==> src/rtl/serial_frame_rx.sv <==
// Serial frame receiver: start bit, DATA_W data bits LSB-first, optional even parity, stop bit.
// Emits one-cycle valid / parity_err / frame_err pulses and counts good frames.
module serial_frame_rx #(
  parameter int DATA_W    = 8,
  parameter bit PARITY_EN = 1'b1
) (
  input  logic              clk,
  input  logic              rst,
  input  logic              d,
  output logic [DATA_W-1:0] data_out,
  output logic              valid,
  output logic              parity_err,
  output logic              frame_err,
  output logic              busy,
  output logic [7:0]        frame_cnt
);

  localparam int IW = (DATA_W > 1) ? $clog2(DATA_W) : 1;
  localparam logic [IW-1:0] LAST_IDX = IW'(DATA_W - 1);

  typedef enum logic [2:0] {IDLE, DATA, PARITY, STOP, RECOVER} state_t;

  state_t            state;
  logic [IW-1:0]     bit_idx;
  logic [DATA_W-1:0] shreg;
  logic              par_bit;
  logic              par_ok;

  // Even parity over data plus parity bit; always passes when no parity bit is sent.
  assign par_ok = !PARITY_EN || ((^shreg ^ par_bit) == 1'b0);

  always_ff @(posedge clk or posedge rst) begin
    if (rst) begin
      state      <= IDLE;
      bit_idx    <= '0;
      shreg      <= '0;
      par_bit    <= 1'b0;
      data_out   <= '0;
      valid      <= 1'b0;
      parity_err <= 1'b0;
      frame_err  <= 1'b0;
      busy       <= 1'b0;
      frame_cnt  <= 8'd0;
    end else begin
      valid      <= 1'b0;
      parity_err <= 1'b0;
      frame_err  <= 1'b0;
      case (state)
        IDLE: begin
          if (!d) begin
            state   <= DATA;
            bit_idx <= '0;
            busy    <= 1'b1;
          end
        end
        DATA: begin
          shreg[bit_idx] <= d;
          bit_idx        <= bit_idx + 1'b1;
          if (bit_idx == LAST_IDX) begin
            bit_idx <= '0;
            state   <= PARITY_EN ? PARITY : STOP;
          end
        end
        PARITY: begin
          par_bit <= d;
          state   <= STOP;
        end
        STOP: begin
          if (d) begin
            state <= IDLE;
            busy  <= 1'b0;
            if (par_ok) begin
              data_out  <= shreg;
              valid     <= 1'b1;
              frame_cnt <= frame_cnt + 8'd1;
            end else begin
              parity_err <= 1'b1;
            end
          end else begin
            // A broken stop bit means we may be mid-character; wait for the line to go idle.
            frame_err  <= 1'b1;
            parity_err <= !par_ok;
            state      <= RECOVER;
          end
        end
        RECOVER: begin
          if (d) begin
            state <= IDLE;
            busy  <= 1'b0;
          end
        end
        default: begin
          state <= IDLE;
          busy  <= 1'b0;
        end
      endcase
    end
  end

endmodule

==> config.mk <==
export PLATFORM = ihp-sg13g2
export DESIGN_NAME = serial_frame_rx
export DESIGN_NICKNAME = d
export VERILOG_FILES = /design/src/rtl/serial_frame_rx.sv
export SDC_FILE = /design/constraint.sdc
export NUM_CORES = 1
export LEC_CHECK = 0
export BUFFER_PORTS_ARGS = -buffer_cell sg13g2_buf_2
export CAP_MARGIN = 20
export CELL_PAD_IN_SITES_DETAIL_PLACEMENT = 0
export CELL_PAD_IN_SITES_GLOBAL_PLACEMENT = 1
export CORE_MARGIN = 24
export CORE_UTILIZATION = 35
export CTS_CLUSTER_DIAMETER = 50
export DETAILED_ROUTE_END_ITERATION = 16
export GPL_ROUTABILITY_DRIVEN = 0
export PLACE_DENSITY_LB_ADDON = 0.25
export SLEW_MARGIN = 20
export SYNTH_ARGS = -nofsm -noshare
export SYNTH_HDL_FRONTEND = slang
export SYNTH_SLANG_ARGS = --single-unit
==> constraint.sdc <==
create_clock -name clk -period 1.87 [get_ports clk]
set_input_delay 0.0935 -clock clk [delete_from_list [all_inputs] [get_ports clk]]
set_output_delay 0.0935 -clock clk [all_outputs]
set_load 0.01 [all_outputs]
==> Yosys cells after proc, flatten, opt, wreduce, memory -nomap -nowiden <==
Cells that the tools add are included.
{ "totals": {"register_bits": 35, "input_bits": 3, "out_inout_bits": 20, "word_cells": 58} }
{ "op_classes": {"add_sub_neg": 2, "magnitude_cmp": 2, "n_eq_ne": 9, "n_mux": 22, "n_bitwise": 3, "reduce_logical": 10} }
{ "op_table": {"columns": ["op", "count"], "rows": [
  ["$mux W3", 6],
  ["$pmux W3 S5", 1],
  ["$mux W1", 11],
  ["$reduce_and A3 Y1", 3],
  ["$add A8 B1 Y8 const B", 1],
  ["$bwmux W8", 1],
  ["$reduce_xor A8 Y1", 1],
  ["$eq A3 B2 Y1 const B", 2],
  ["$eq A3 B3 Y1 const B", 2],
  ["$ne A2 B2 Y1 const B", 3],
  ["$pmux W3 S2", 1],
  ["$lt A3 B4 Y1 const B", 1],
  ["$reduce_or A2 Y1", 2],
  ["$add A3 B1 Y3 const B", 1],
  ["$demux W1 S3", 1],
  ["$eq A3 B1 Y1 const B", 1],
  ["$ge A3 B1 Y1 const B", 1],
  ["$logic_not A3 Y1", 1],
  ["$pmux W1 S3", 1],
  ["$ne A2 B1 Y1 const B", 1],
  ["$not A1 Y1", 2],
  ["$reduce_and A2 Y1", 1],
  ["$reduce_bool A2 Y1", 1],
  ["$logic_and A1 B1 Y1", 1],
  ["$xor A1 B1 Y1", 1]
]} }

==> Longest topological paths before layout <==
Gate-level depths: netlist of run 1.
{ "depth": {"word_depth": 5, "ltp_mapped": 7, "ltp_nobuf": 5} }

==> Worst setup path before layout of run 1 <==
Ideal clock, no wire load.
{ "synth_path": {"path_type": "reg-to-reg", "startpoint": "reg shreg[5]", "endpoint": "reg data_out[0]", "setup_time_ns": 0.118, "t_arrival_ns": 1.051, "required_ns": 1.752, "slack_ns": 0.701, "stages_incl_launch_ff": 8, "path_buffers": 2, "period_less_slack_ns": 1.169, "cell_sequence": "dfrbpq_1 > xnor2_1 > xnor2_1 > xnor2_1 > buf_2 > mux2_1 > buf_8 > mux2_1"} }
{ "synth_via": {"elab_chain_len": 4} }
{ "synth_rtl": {"columns": ["element", "line_no", "rtl"], "rows": [
  ["start, declared", "25", "logic [DATA_W-1:0] shreg;"],
  ["start signal, assigned", "36", "shreg <= '0;"],
  ["start signal, assigned by index", "57", "shreg[bit_idx] <= d;"],
  ["$reduce_xor A8 Y1", "30", "assign par_ok = !PARITY_EN || ((^shreg ^ par_bit) == 1'b0);"],
  ["$xor A1 B1 Y1", "30", null],
  ["$not A1 Y1 (no source line)", null, null],
  ["$reduce_and A3 Y1 (no source line)", null, null],
  ["end signal, assigned", "73", "data_out <= shreg;"],
  ["end, declared", "10", "output logic [DATA_W-1:0] data_out,"]
]} }
Every way passes these cells.
A chain may end at the register's enable or synchronous reset.

==> Worst setup path after layout of run 1 <==
{ "layout_path": {"startpoint": "reg shreg[1]", "endpoint": "reg data_out[7]"} }
The elaborated chain is that of the path after synthesis.

==> flow_metrics.env, run 1 <==
export IMPL_grt_usage_pct=3.850
export IMPL_synth_top_area_share_pct=55.10
export IMPL_slowest_delay_ns=0.29
export IMPL_core_area_um2=8535
export IMPL_hold_end="state[0]"
export IMPL_via_per_inst=6.070
export IMPL_cp_cell_sequence="xnor2_1, xnor2_1, nand2_1, mux2_1, buf_1, mux2_1"
export IMPL_use_metal4_pct=0
export IMPL_p_per_area_nw_per_um2=817.6
export IMPL_layout_worst_path_cycle_share_pct=76.33
export IMPL_initial_core_util_pct=36.46
export IMPL_cts_buffers=9
export IMPL_nWellTaps=0
export IMPL_rrSetupSlack_ns=0.44
export IMPL_required_ns=1.97
export IMPL_metal3_usage_pct=5.701
export IMPL_min_delay_path_depth=2
export IMPL_postCtsHoldBufs=0
export IMPL_fin_worst_skew_ns=0.006206
export IMPL_worstSkewPairLatency_ns=0.22
export IMPL_syn_instance_count=155
export IMPL_gr_total_overflow=0
export IMPL_die_width_um=142.3
export IMPL_grt_setup_unrepaired="false"
export IMPL_yosys_warnings=1
export IMPL_synth_area_leaders="dfrbpq_1, mux2_1, xnor2_1"
export IMPL_clk_pin_slew_worst_paths_ns=0.04
export IMPL_crit_path_max_fanout=8
export IMPL_die_area_um2=20250
export IMPL_clockBufferDepth=2
export IMPL_drive_above_1_share_pct=16.00
export IMPL_via_count=1214
export IMPL_detail_route_antenna_nets=0
export IMPL_busiest_layer="Metal2"
export IMPL_die_y_um=142.3
export IMPL_rows=24
export IMPL_syn_cell_area_um2=3112
export IMPL_r2r_end="data_out[7]"
export IMPL_diodes=0
export IMPL_tns_ns=0
export IMPL_drt_wirelength_per_cell_um=25.80
export IMPL_synth_area_leader_cell="dfrbpq_1"
export IMPL_finalHoldViolCount=0
export IMPL_area_growth_pct=12.94
export IMPL_portBuffers=22
export IMPL_end_kind="flip-flop"
export IMPL_rr_startpoint="shreg[1]"
export IMPL_drv_fanout=0
export IMPL_cts_htree_levels=3
export IMPL_startpoint_type="flip-flop"
export IMPL_synthesis_nets=158
export IMPL_antenna_found_initial=0
export IMPL_grt_max_degree=9
export IMPL_post_cts_repair_setup_buffers=0
export IMPL_metal2_usage_pct=10.24
export IMPL_nets=200
export IMPL_max_freq_mhz=700.6
export IMPL_status="completed"
export IMPL_setup_viol=0
export IMPL_path_class="reg2reg"
export IMPL_drtPass1Iterations=4
export IMPL_slowest_stage="xnor2_1"
export IMPL_drc=0
export IMPL_root_buffer="buf_4"
export IMPL_cts_resized=0
export IMPL_ys_seq_area_share_pct=55.10
export IMPL_holdCritStartpoint="d"
export IMPL_tritoncts="done"
export IMPL_syn_avg_cell_area_um2=20.08
export IMPL_slew_viol_final=0
export IMPL_p_leak_nw=331.9
export IMPL_max_cap_viol_count=0
export IMPL_synth_distinct_cells=25
export IMPL_drtIter0Drc=53
export IMPL_grt_pass1_vias=1322
export IMPL_io_pin_count=23
export IMPL_peakVddDrop_mv=8.503
export IMPL_wirelength_mm=5.159
export IMPL_grt_first_pass_wirelength_mm=8.452
export IMPL_fin_ws_ns=0.4427
export IMPL_cts_sinks=35
export IMPL_post_place_ws_ns=0.4328
export IMPL_period_minus_slack_ns=1.427
export IMPL_dpl_hpwl_mm=3.892
export IMPL_worst_pin_slew_ns=0.3054
export IMPL_slew_headroom_pct=87.82
export IMPL_crit_arrival_ns=1.53
export IMPL_reg2reg_depth=6
export IMPL_ys_ff_latch=35
export IMPL_hold_class="in2reg"
==> critical path, delay by kind of cell, from the launching register on <==
kind	cells	cell delay (ns)
xor+xnor	2	0.43
mux	2	0.39
flops	1	0.21
buf+inv	1	0.18
simple gates	1	0.10
==> cells by family (layout without fill, tap and decap cells) <==
group,count (synthesis),in the layout,synth area share [%]
mux,23,23,13.41
flops,35,35,55.10
buf+inv,13,58,3.265
simple gates,51,51,14.99
compound gates,16,16,5.304
xor+xnor,17,17,7.930
==> report_power, final <==
| part | internal [mW] | total (mW) | switching (mW) |
|---|---|---|---|
| Clock | 0.184 | 0.365 | 0.181 |
| Sequential | 1.34 | 1.47 | 0.124 |
| Combinational | 0.549 | 1.04 | 0.494 |
| Total | 2.07 | 2.87 | 0.798 |
==> cells in the final DEF, fill, tap and decap left out, types with 3 or more instances in the layout <==
cell	n
nand4_1	7
a21o_1	3
nor2_1	9
mux2_1	23
o21ai_1	6
buf_4	9
inv_1	12
nand3b_1	3
buf_1	15
nand2_1	10
a21oi_1	4
nand3_1	9
nor3_1	4
buf_2	22
xnor2_1	16
dfrbpq_1	35
==> how the worst max path moves through the flow <==
stage / from / endpoint / slack (ns) / depth (start not counted)
2_1_floorplan: shreg[5] / data_out[0] / 0.70 / 7
4_1_cts: shreg[1] / data_out[5] / 0.42 / 6
3_3_place_gp: shreg[1] / data_out[7] / 0.45 / 6
3_5_place_dp: shreg[1] / data_out[7] / 0.43 / 6
5_1_grt: shreg[1] / data_out[7] / 0.29 / 6
6_report: shreg[1] / data_out[7] / 0.44 / 6
==> synth_stat cells <==
master and count:
nand4_1 7, or2_1 2, xor2_1 1, a21o_1 3, buf_2 2, a21oi_1 4
buf_1 3, nand3_1 9, mux2_1 23, and2_1 1, and3_1 2, nor2_2 1
buf_8 1, xnor2_1 16, dfrbpq_1 35, and4_1 1, a221oi_1 1, nor2_1 9
o21ai_1 6, nand2_1 10, nand3b_1 3, inv_1 7, nand2b_1 2, nor3_1 4
a22oi_1 2
==> through the flow <==
stage	cell area [µm²]	power [mW]	hold slack, ns	std cells	util, %
6_report	3514	2.873	0.05443	200	41.18
5_1_grt	3514	3.047	0.03971	200	41.18
3_3_place_gp	3357	2.519	0.2723	186	39.33
4_1_cts	3514	2.902	0.04787	200	41.18
3_5_place_dp	3357	2.530	0.2845	186	39.33
2_1_floorplan	3112	2.291	0.2608	155	-
==> per-layer routing <==
layer | wire length, µm | up-vias
Metal1 | - | 660
Metal2 | 3029 | 548
Metal3 | 2114 | 6
Metal4 | 15 | 0
Metal5 | 0 | -
==> state kept, by name (all words and copies together) (netlist names) <==
| signal | cells |
|---|---|
| valid | 1 |
| busy | 1 |
| bit_idx | 3 |
| frame_cnt | 8 |
| par_bit | 1 |
| state | 3 |
| frame_err | 1 |
| data_out | 8 |
| shreg | 8 |
| parity_err | 1 |
==> layout make-up <==
class | instances | area [µm²]
Sequential cell | 35 | 1715
Multi-Input combinational cell | 107 | 1295
Inverter | 7 | 38.10
Clock inverter | 5 | 27.22
Fill cell | 513 | 5020
Clock buffer | 9 | 130.6
Timing Repair Buffer | 37 | 308.4
Note: power is estimated with default switching activity, not from simulation.
==> inputs of run 2 (changes only) <==
==> constraint.sdc (replaced) <==
create_clock -name clk -period 1.2 [get_ports clk]
set_input_delay 0.06 -clock clk [delete_from_list [all_inputs] [get_ports clk]]
set_output_delay 0.06 -clock clk [all_outputs]
set_load 0.01 [all_outputs]
==> flow_metrics.env, run 2 (same netlist as run 1, synthesis figures left out) <==
export IMPL_fin_ws_ns=0.05875
export IMPL_fin_worst_skew_ns=0.005139
export IMPL_critical_path_top_delay_family="XOR/XNOR gates"
export IMPL_initial_core_util_pct=36.46
export IMPL_cts_sinks=35
export IMPL_slew_headroom_pct=89.26
export IMPL_place_inst=197
export IMPL_path_class="reg2reg"
export IMPL_worstSetupStartpoint="shreg[7]"
export IMPL_io_pin_count=23
export IMPL_p_leak_nw=318.0
export IMPL_slowest_stage="mux2_2"
export IMPL_drt_wirelength_per_cell_um=24.16
export IMPL_tritoncts="done"
export IMPL_crit_buf_inv=1
export IMPL_dpl_cell_area_um2=3482
export IMPL_crit_top_cell="xnor2_1"
export IMPL_startpoint_type="flip-flop"
export IMPL_drive_above_1_share_pct=22.48
export IMPL_tns_ns=0
export IMPL_netSwitchingFraction_pct=27.36
export IMPL_grt_pass1_vias=1307
export IMPL_clk_pin_slew_worst_paths_ns=0.04
export IMPL_layout_common_cells="dfrbpq_1, buf_2, buf_1"
export IMPL_largestRegisters="data_out: 8 flops, frame_cnt: 8 flops, shreg: 8 flops"
export IMPL_drc=0
export IMPL_nWellTaps=0
export IMPL_end_kind="flip-flop"
export IMPL_cts_buffers=9
export IMPL_dpl_hpwl_mm=4.087
export IMPL_grt_usage_pct=3.960
export IMPL_p_per_area_nw_per_um2=1267
export IMPL_internal_power_mw=3.429
export IMPL_clockPowerShare_pct=11.9
export IMPL_setup_viol=0
export IMPL_finalHoldViolCount=0
export IMPL_via_per_inst=5.720
export IMPL_drtIter0Drc=42
export IMPL_antenna_found_initial=0
export IMPL_clockBufferDepth=2
export IMPL_layout_worst_path_cycle_share_pct=95.10
export IMPL_root_buffer="buf_4"
export IMPL_p_comb_share_pct=39.7
export IMPL_area_growth_pct=19.71
export IMPL_grt_max_degree=9
export IMPL_via_count=1247
export IMPL_die_area_um2=20250
export IMPL_worstSkewPairLatency_ns=0.23
export IMPL_p_seq_share_pct=48.4
export IMPL_status="completed"
export IMPL_final_cells=218
export IMPL_grt_setup_unrepaired="true"
export IMPL_slew_viol_final=0
export IMPL_wirelength_mm=5.267
export IMPL_grt_first_pass_wirelength_mm=8.481
export IMPL_crit_arrival_ns=1.25
export IMPL_drv_fanout=0
export IMPL_portBuffers=22
export IMPL_period_minus_slack_ns=1.141
export IMPL_die_y_um=142.3
export IMPL_power_mw=4.720
export IMPL_max_cap_viol_count=0
export IMPL_design_area_um2=3725
export IMPL_cts_htree_levels=3
export IMPL_rr_startpoint="shreg[7]"
export IMPL_diodes=0
export IMPL_cp_cell_sequence="xnor2_1, xnor2_1, xnor2_1, mux2_2, buf_4, mux2_1"
export IMPL_slowest_delay_ns=0.23
export IMPL_die_width_um=142.3
export IMPL_worst_pin_slew_ns=0.2692
export IMPL_peakVddDrop_mv=27.83
export IMPL_nets=218
export IMPL_final_common_cell="dfrbpq_1"
export IMPL_crit_path_max_fanout=4
export IMPL_core_area_um2=8535
export IMPL_rows=24
export IMPL_required_ns=1.31
export IMPL_post_place_ws_ns=-0.01971
export IMPL_p_sw_mw=1.292
export IMPL_max_freq_mhz=876.2
export IMPL_detail_route_antenna_nets=0
export IMPL_drtPass1Iterations=4
export IMPL_gr_total_overflow=0
export IMPL_hold_class="in2async"
[run 2: cell types whose count changed in the layout (fill, tap and decap cells not counted), moves of 2 or more]
| cell | change |
|---|---|
| buf_2 | +5 |
| dfrbpq_1 | -6 |
| buf_8 | +2 |
| buf_4 | +2 |
| dfrbpq_2 | +6 |
| buf_1 | +8 |
[run 2: final timing paths]
kind	endpoint	slack [ns]	depth (start not counted)
max	data_out[2]	0.06	6
min	data_out[5]	0.09	2
max reg2reg	data_out[2]	0.06	6
min reg2reg	frame_cnt[7]	0.29	1
max in group asynchronous	bit_idx[0]	0.73	4
min in group clk	frame_cnt[7]	0.29	1
[run 2: timing repair]
action / in CTS / in global routing
setup endpoints to repair: 10 / 14
setup buffers: 3 / 3
cloned: 0 / 0
hold buffers: 1 / 0
resized for setup: 2 / 10
pin swaps: 3 / 8
endpoints found under the hold margin: 1 / 0
[run 2: layout make-up]
| class | instances | area (µm²) |
|---|---|---|
| Sequential cell | 35 | 1725 |
| Multi-Input combinational cell | 107 | 1297 |
| Timing Repair Buffer | 55 | 504.4 |
| Fill cell | 531 | 4810 |
| Inverter | 7 | 39.92 |
| Clock buffer | 9 | 130.6 |
| Clock inverter | 5 | 27.22 |
[run 2: power groups by stage]
stage	Combinational [mW]	Clock, mW	Sequential (mW)
2_1_floorplan	1.28	0	2.29
3_3_place_gp	1.73	0	2.29
3_5_place_dp	1.76	0	2.30
4_1_cts	1.83	0.578	2.28
5_1_grt	2.04	0.638	2.32
6_report	1.88	0.561	2.28
[run 2: per-layer routing]
layer	wire, µm	global-route usage [%]
Metal4	15	0
Metal5	0	0
Metal2	3153	10.98
Metal3	2099	5.524
[run 2: per-stage QoR]
stage,hold slack (ns),util [%]
5_1_grt,0.06771,43.64
2_1_floorplan,0.2273,-
6_report,0.08742,43.64
4_1_cts,0.08043,43.13
3_5_place_dp,0.2069,40.80
3_3_place_gp,0.2044,40.80
==> inputs of run 3 (changes only) <==
--- a/config.mk
+++ b/config.mk
@@ -5,7 +5,6 @@
 export SDC_FILE = /design/constraint.sdc
 export NUM_CORES = 1
 export LEC_CHECK = 0
-export BUFFER_PORTS_ARGS = -buffer_cell sg13g2_buf_2
 export CAP_MARGIN = 20
 export CELL_PAD_IN_SITES_DETAIL_PLACEMENT = 0
 export CELL_PAD_IN_SITES_GLOBAL_PLACEMENT = 1
@@ -13,6 +12,7 @@
 export CORE_UTILIZATION = 35
 export CTS_CLUSTER_DIAMETER = 50
 export DETAILED_ROUTE_END_ITERATION = 16
+export DONT_BUFFER_PORTS = 1
 export GPL_ROUTABILITY_DRIVEN = 0
 export PLACE_DENSITY_LB_ADDON = 0.25
 export SLEW_MARGIN = 20
==> flow_metrics.env, run 3 (same netlist as run 1, synthesis figures left out) <==
export IMPL_io_pin_count=23
export IMPL_max_cap_viol_count=0
export IMPL_p_comb_share_pct=37.7
export IMPL_nWellTaps=0
export IMPL_nets=197
export IMPL_largestRegisters="data_out: 8 flops, frame_cnt: 8 flops, shreg: 8 flops"
export IMPL_root_buffer="buf_4"
export IMPL_power_mw=4.631
export IMPL_layout_common_cells="dfrbpq_1, buf_1, mux2_1"
export IMPL_portBuffers=0
export IMPL_grt_setup_unrepaired="true"
export IMPL_p_seq_share_pct=50.1
export IMPL_cts_sinks=35
export IMPL_cts_buffers=9
export IMPL_place_inst=175
export IMPL_p_leak_nw=328.3
export IMPL_hold_class="in2reg"
export IMPL_final_cells=197
export IMPL_drv_fanout=0
export IMPL_gr_total_overflow=0
export IMPL_drc=0
export IMPL_post_place_ws_ns=-0.03577
export IMPL_antenna_found_initial=0
export IMPL_cts_htree_levels=3
export IMPL_diodes=0
export IMPL_crit_arrival_ns=1.25
export IMPL_area_growth_pct=13.06
export IMPL_die_area_um2=20250
export IMPL_internal_power_mw=3.360
export IMPL_setup_viol=0
export IMPL_grt_usage_pct=3.890
export IMPL_drt_wirelength_per_cell_um=26.91
export IMPL_drive_above_1_share_pct=13.71
export IMPL_slew_headroom_pct=89.76
export IMPL_peakVddDrop_mv=10.25
export IMPL_clockPowerShare_pct=12.2
export IMPL_clk_pin_slew_worst_paths_ns=0.04
export IMPL_crit_path_max_fanout=4
export IMPL_end_kind="flip-flop"
export IMPL_status="completed"
export IMPL_layout_worst_path_cycle_share_pct=95.37
export IMPL_detail_route_antenna_nets=0
export IMPL_wirelength_mm=5.302
export IMPL_dpl_hpwl_mm=3.957
export IMPL_grt_first_pass_wirelength_mm=8.352
export IMPL_fin_worst_skew_ns=0.004609
export IMPL_fin_ws_ns=0.05559
export IMPL_startpoint_type="flip-flop"
export IMPL_clockBufferDepth=2
export IMPL_period_minus_slack_ns=1.144
export IMPL_netSwitchingFraction_pct=27.44
export IMPL_core_area_um2=8535
export IMPL_final_common_cell="dfrbpq_1"
export IMPL_drtIter0Drc=59
export IMPL_via_count=1199
export IMPL_worstSkewPairLatency_ns=0.23
export IMPL_finalHoldViolCount=0
export IMPL_required_ns=1.31
export IMPL_p_per_area_nw_per_um2=1316
export IMPL_grt_pass1_vias=1223
export IMPL_rows=24
export IMPL_via_per_inst=6.086
export IMPL_slew_viol_final=0
export IMPL_grt_max_degree=11
export IMPL_die_width_um=142.3
export IMPL_worst_pin_slew_ns=0.2567
export IMPL_tritoncts="done"
export IMPL_initial_core_util_pct=36.46
export IMPL_die_y_um=142.3
export IMPL_p_sw_mw=1.271
export IMPL_max_freq_mhz=873.8
export IMPL_path_class="reg2reg"
export IMPL_drtPass1Iterations=4
-- run 3: cell types whose count changed in the layout (fill, tap and decap cells not counted), sizes merged --
cell | before | now
buf | 63 | 42
-- run 3: final timing paths --
| kind | start | end | slack (ns) | cells after the start |
|---|---|---|---|---|
| hold / removal | d | shreg[3] | 0.04 | 2 |
| hold reg to reg | frame_cnt[7] | frame_cnt[7] | 0.32 | 1 |
| setup / recovery | shreg[7] | data_out[1] | 0.06 | 6 |
| max in group asynchronous | rst | data_out[1] | 0.76 | 3 |
| min in group asynchronous | rst | shreg[7] | 0.06 | 1 |
| setup reg to reg | shreg[7] | data_out[1] | 0.06 | 6 |
-- run 3: worst max-delay path: stages, from the launching register on --
cell	delay [ns]
dfrbpq_2	0.20
xnor2_1	0.10
xnor2_1	0.11
xnor2_1	0.15
mux2_2	0.24
buf_4	0.10
mux2_1	0.13
-- run 3: layer usage --
metal   vias to the layer above  part of all wire (%)  routed length, µm  track usage, %
Metal1                      650                     -                  -               -
Metal2                      530                    60               3161           10.93
Metal3                       19                    39               2078           5.312
Metal4                        0                   1.2                 63               0
Metal5                        -                     0                  0               0
-- run 3: power by group through the flow --
stage	Clock, mW	Combinational (mW)	Sequential (mW)
5_1_grt	0.641	1.91	2.36
4_1_cts	0.585	1.65	2.34
3_5_place_dp	0	1.60	2.35
3_3_place_gp	0	1.59	2.34
2_1_floorplan	0	1.28	2.29
6_report	0.565	1.74	2.32
-- run 3: layout make-up --
cell class | count | area [µm²]
Multi-Input combinational cell | 107 | 1297
Clock buffer | 9 | 130.6
Clock inverter | 5 | 27.22
Timing Repair Buffer | 34 | 297.6
Inverter | 7 | 38.10
Sequential cell | 35 | 1727
Fill cell | 534 | 5017
-- run 3: what timing repair did --
item | 4_1_cts | 5_1_grt
setup buffers | 1 | 5
hold endpoints to repair | 10 | 0
hold buffers | 1 | 0
endpoints found under the setup margin | 2 | 15
pin swaps | 2 | 8
resized for setup | 4 | 11
-- run 3: per-stage QoR --
stage	TNS (ns)	hold WS, ns	util (%)	area, µm²
6_report	0	0.03699	41.22	3518
3_3_place_gp	0	0.1204	38.05	3248
3_5_place_dp	-0.04632	0.1254	38.05	3248
5_1_grt	-0.07783	0.03280	41.22	3518
2_1_floorplan	0	0.2273	-	3112
4_1_cts	0	0.03300	40.31	3440
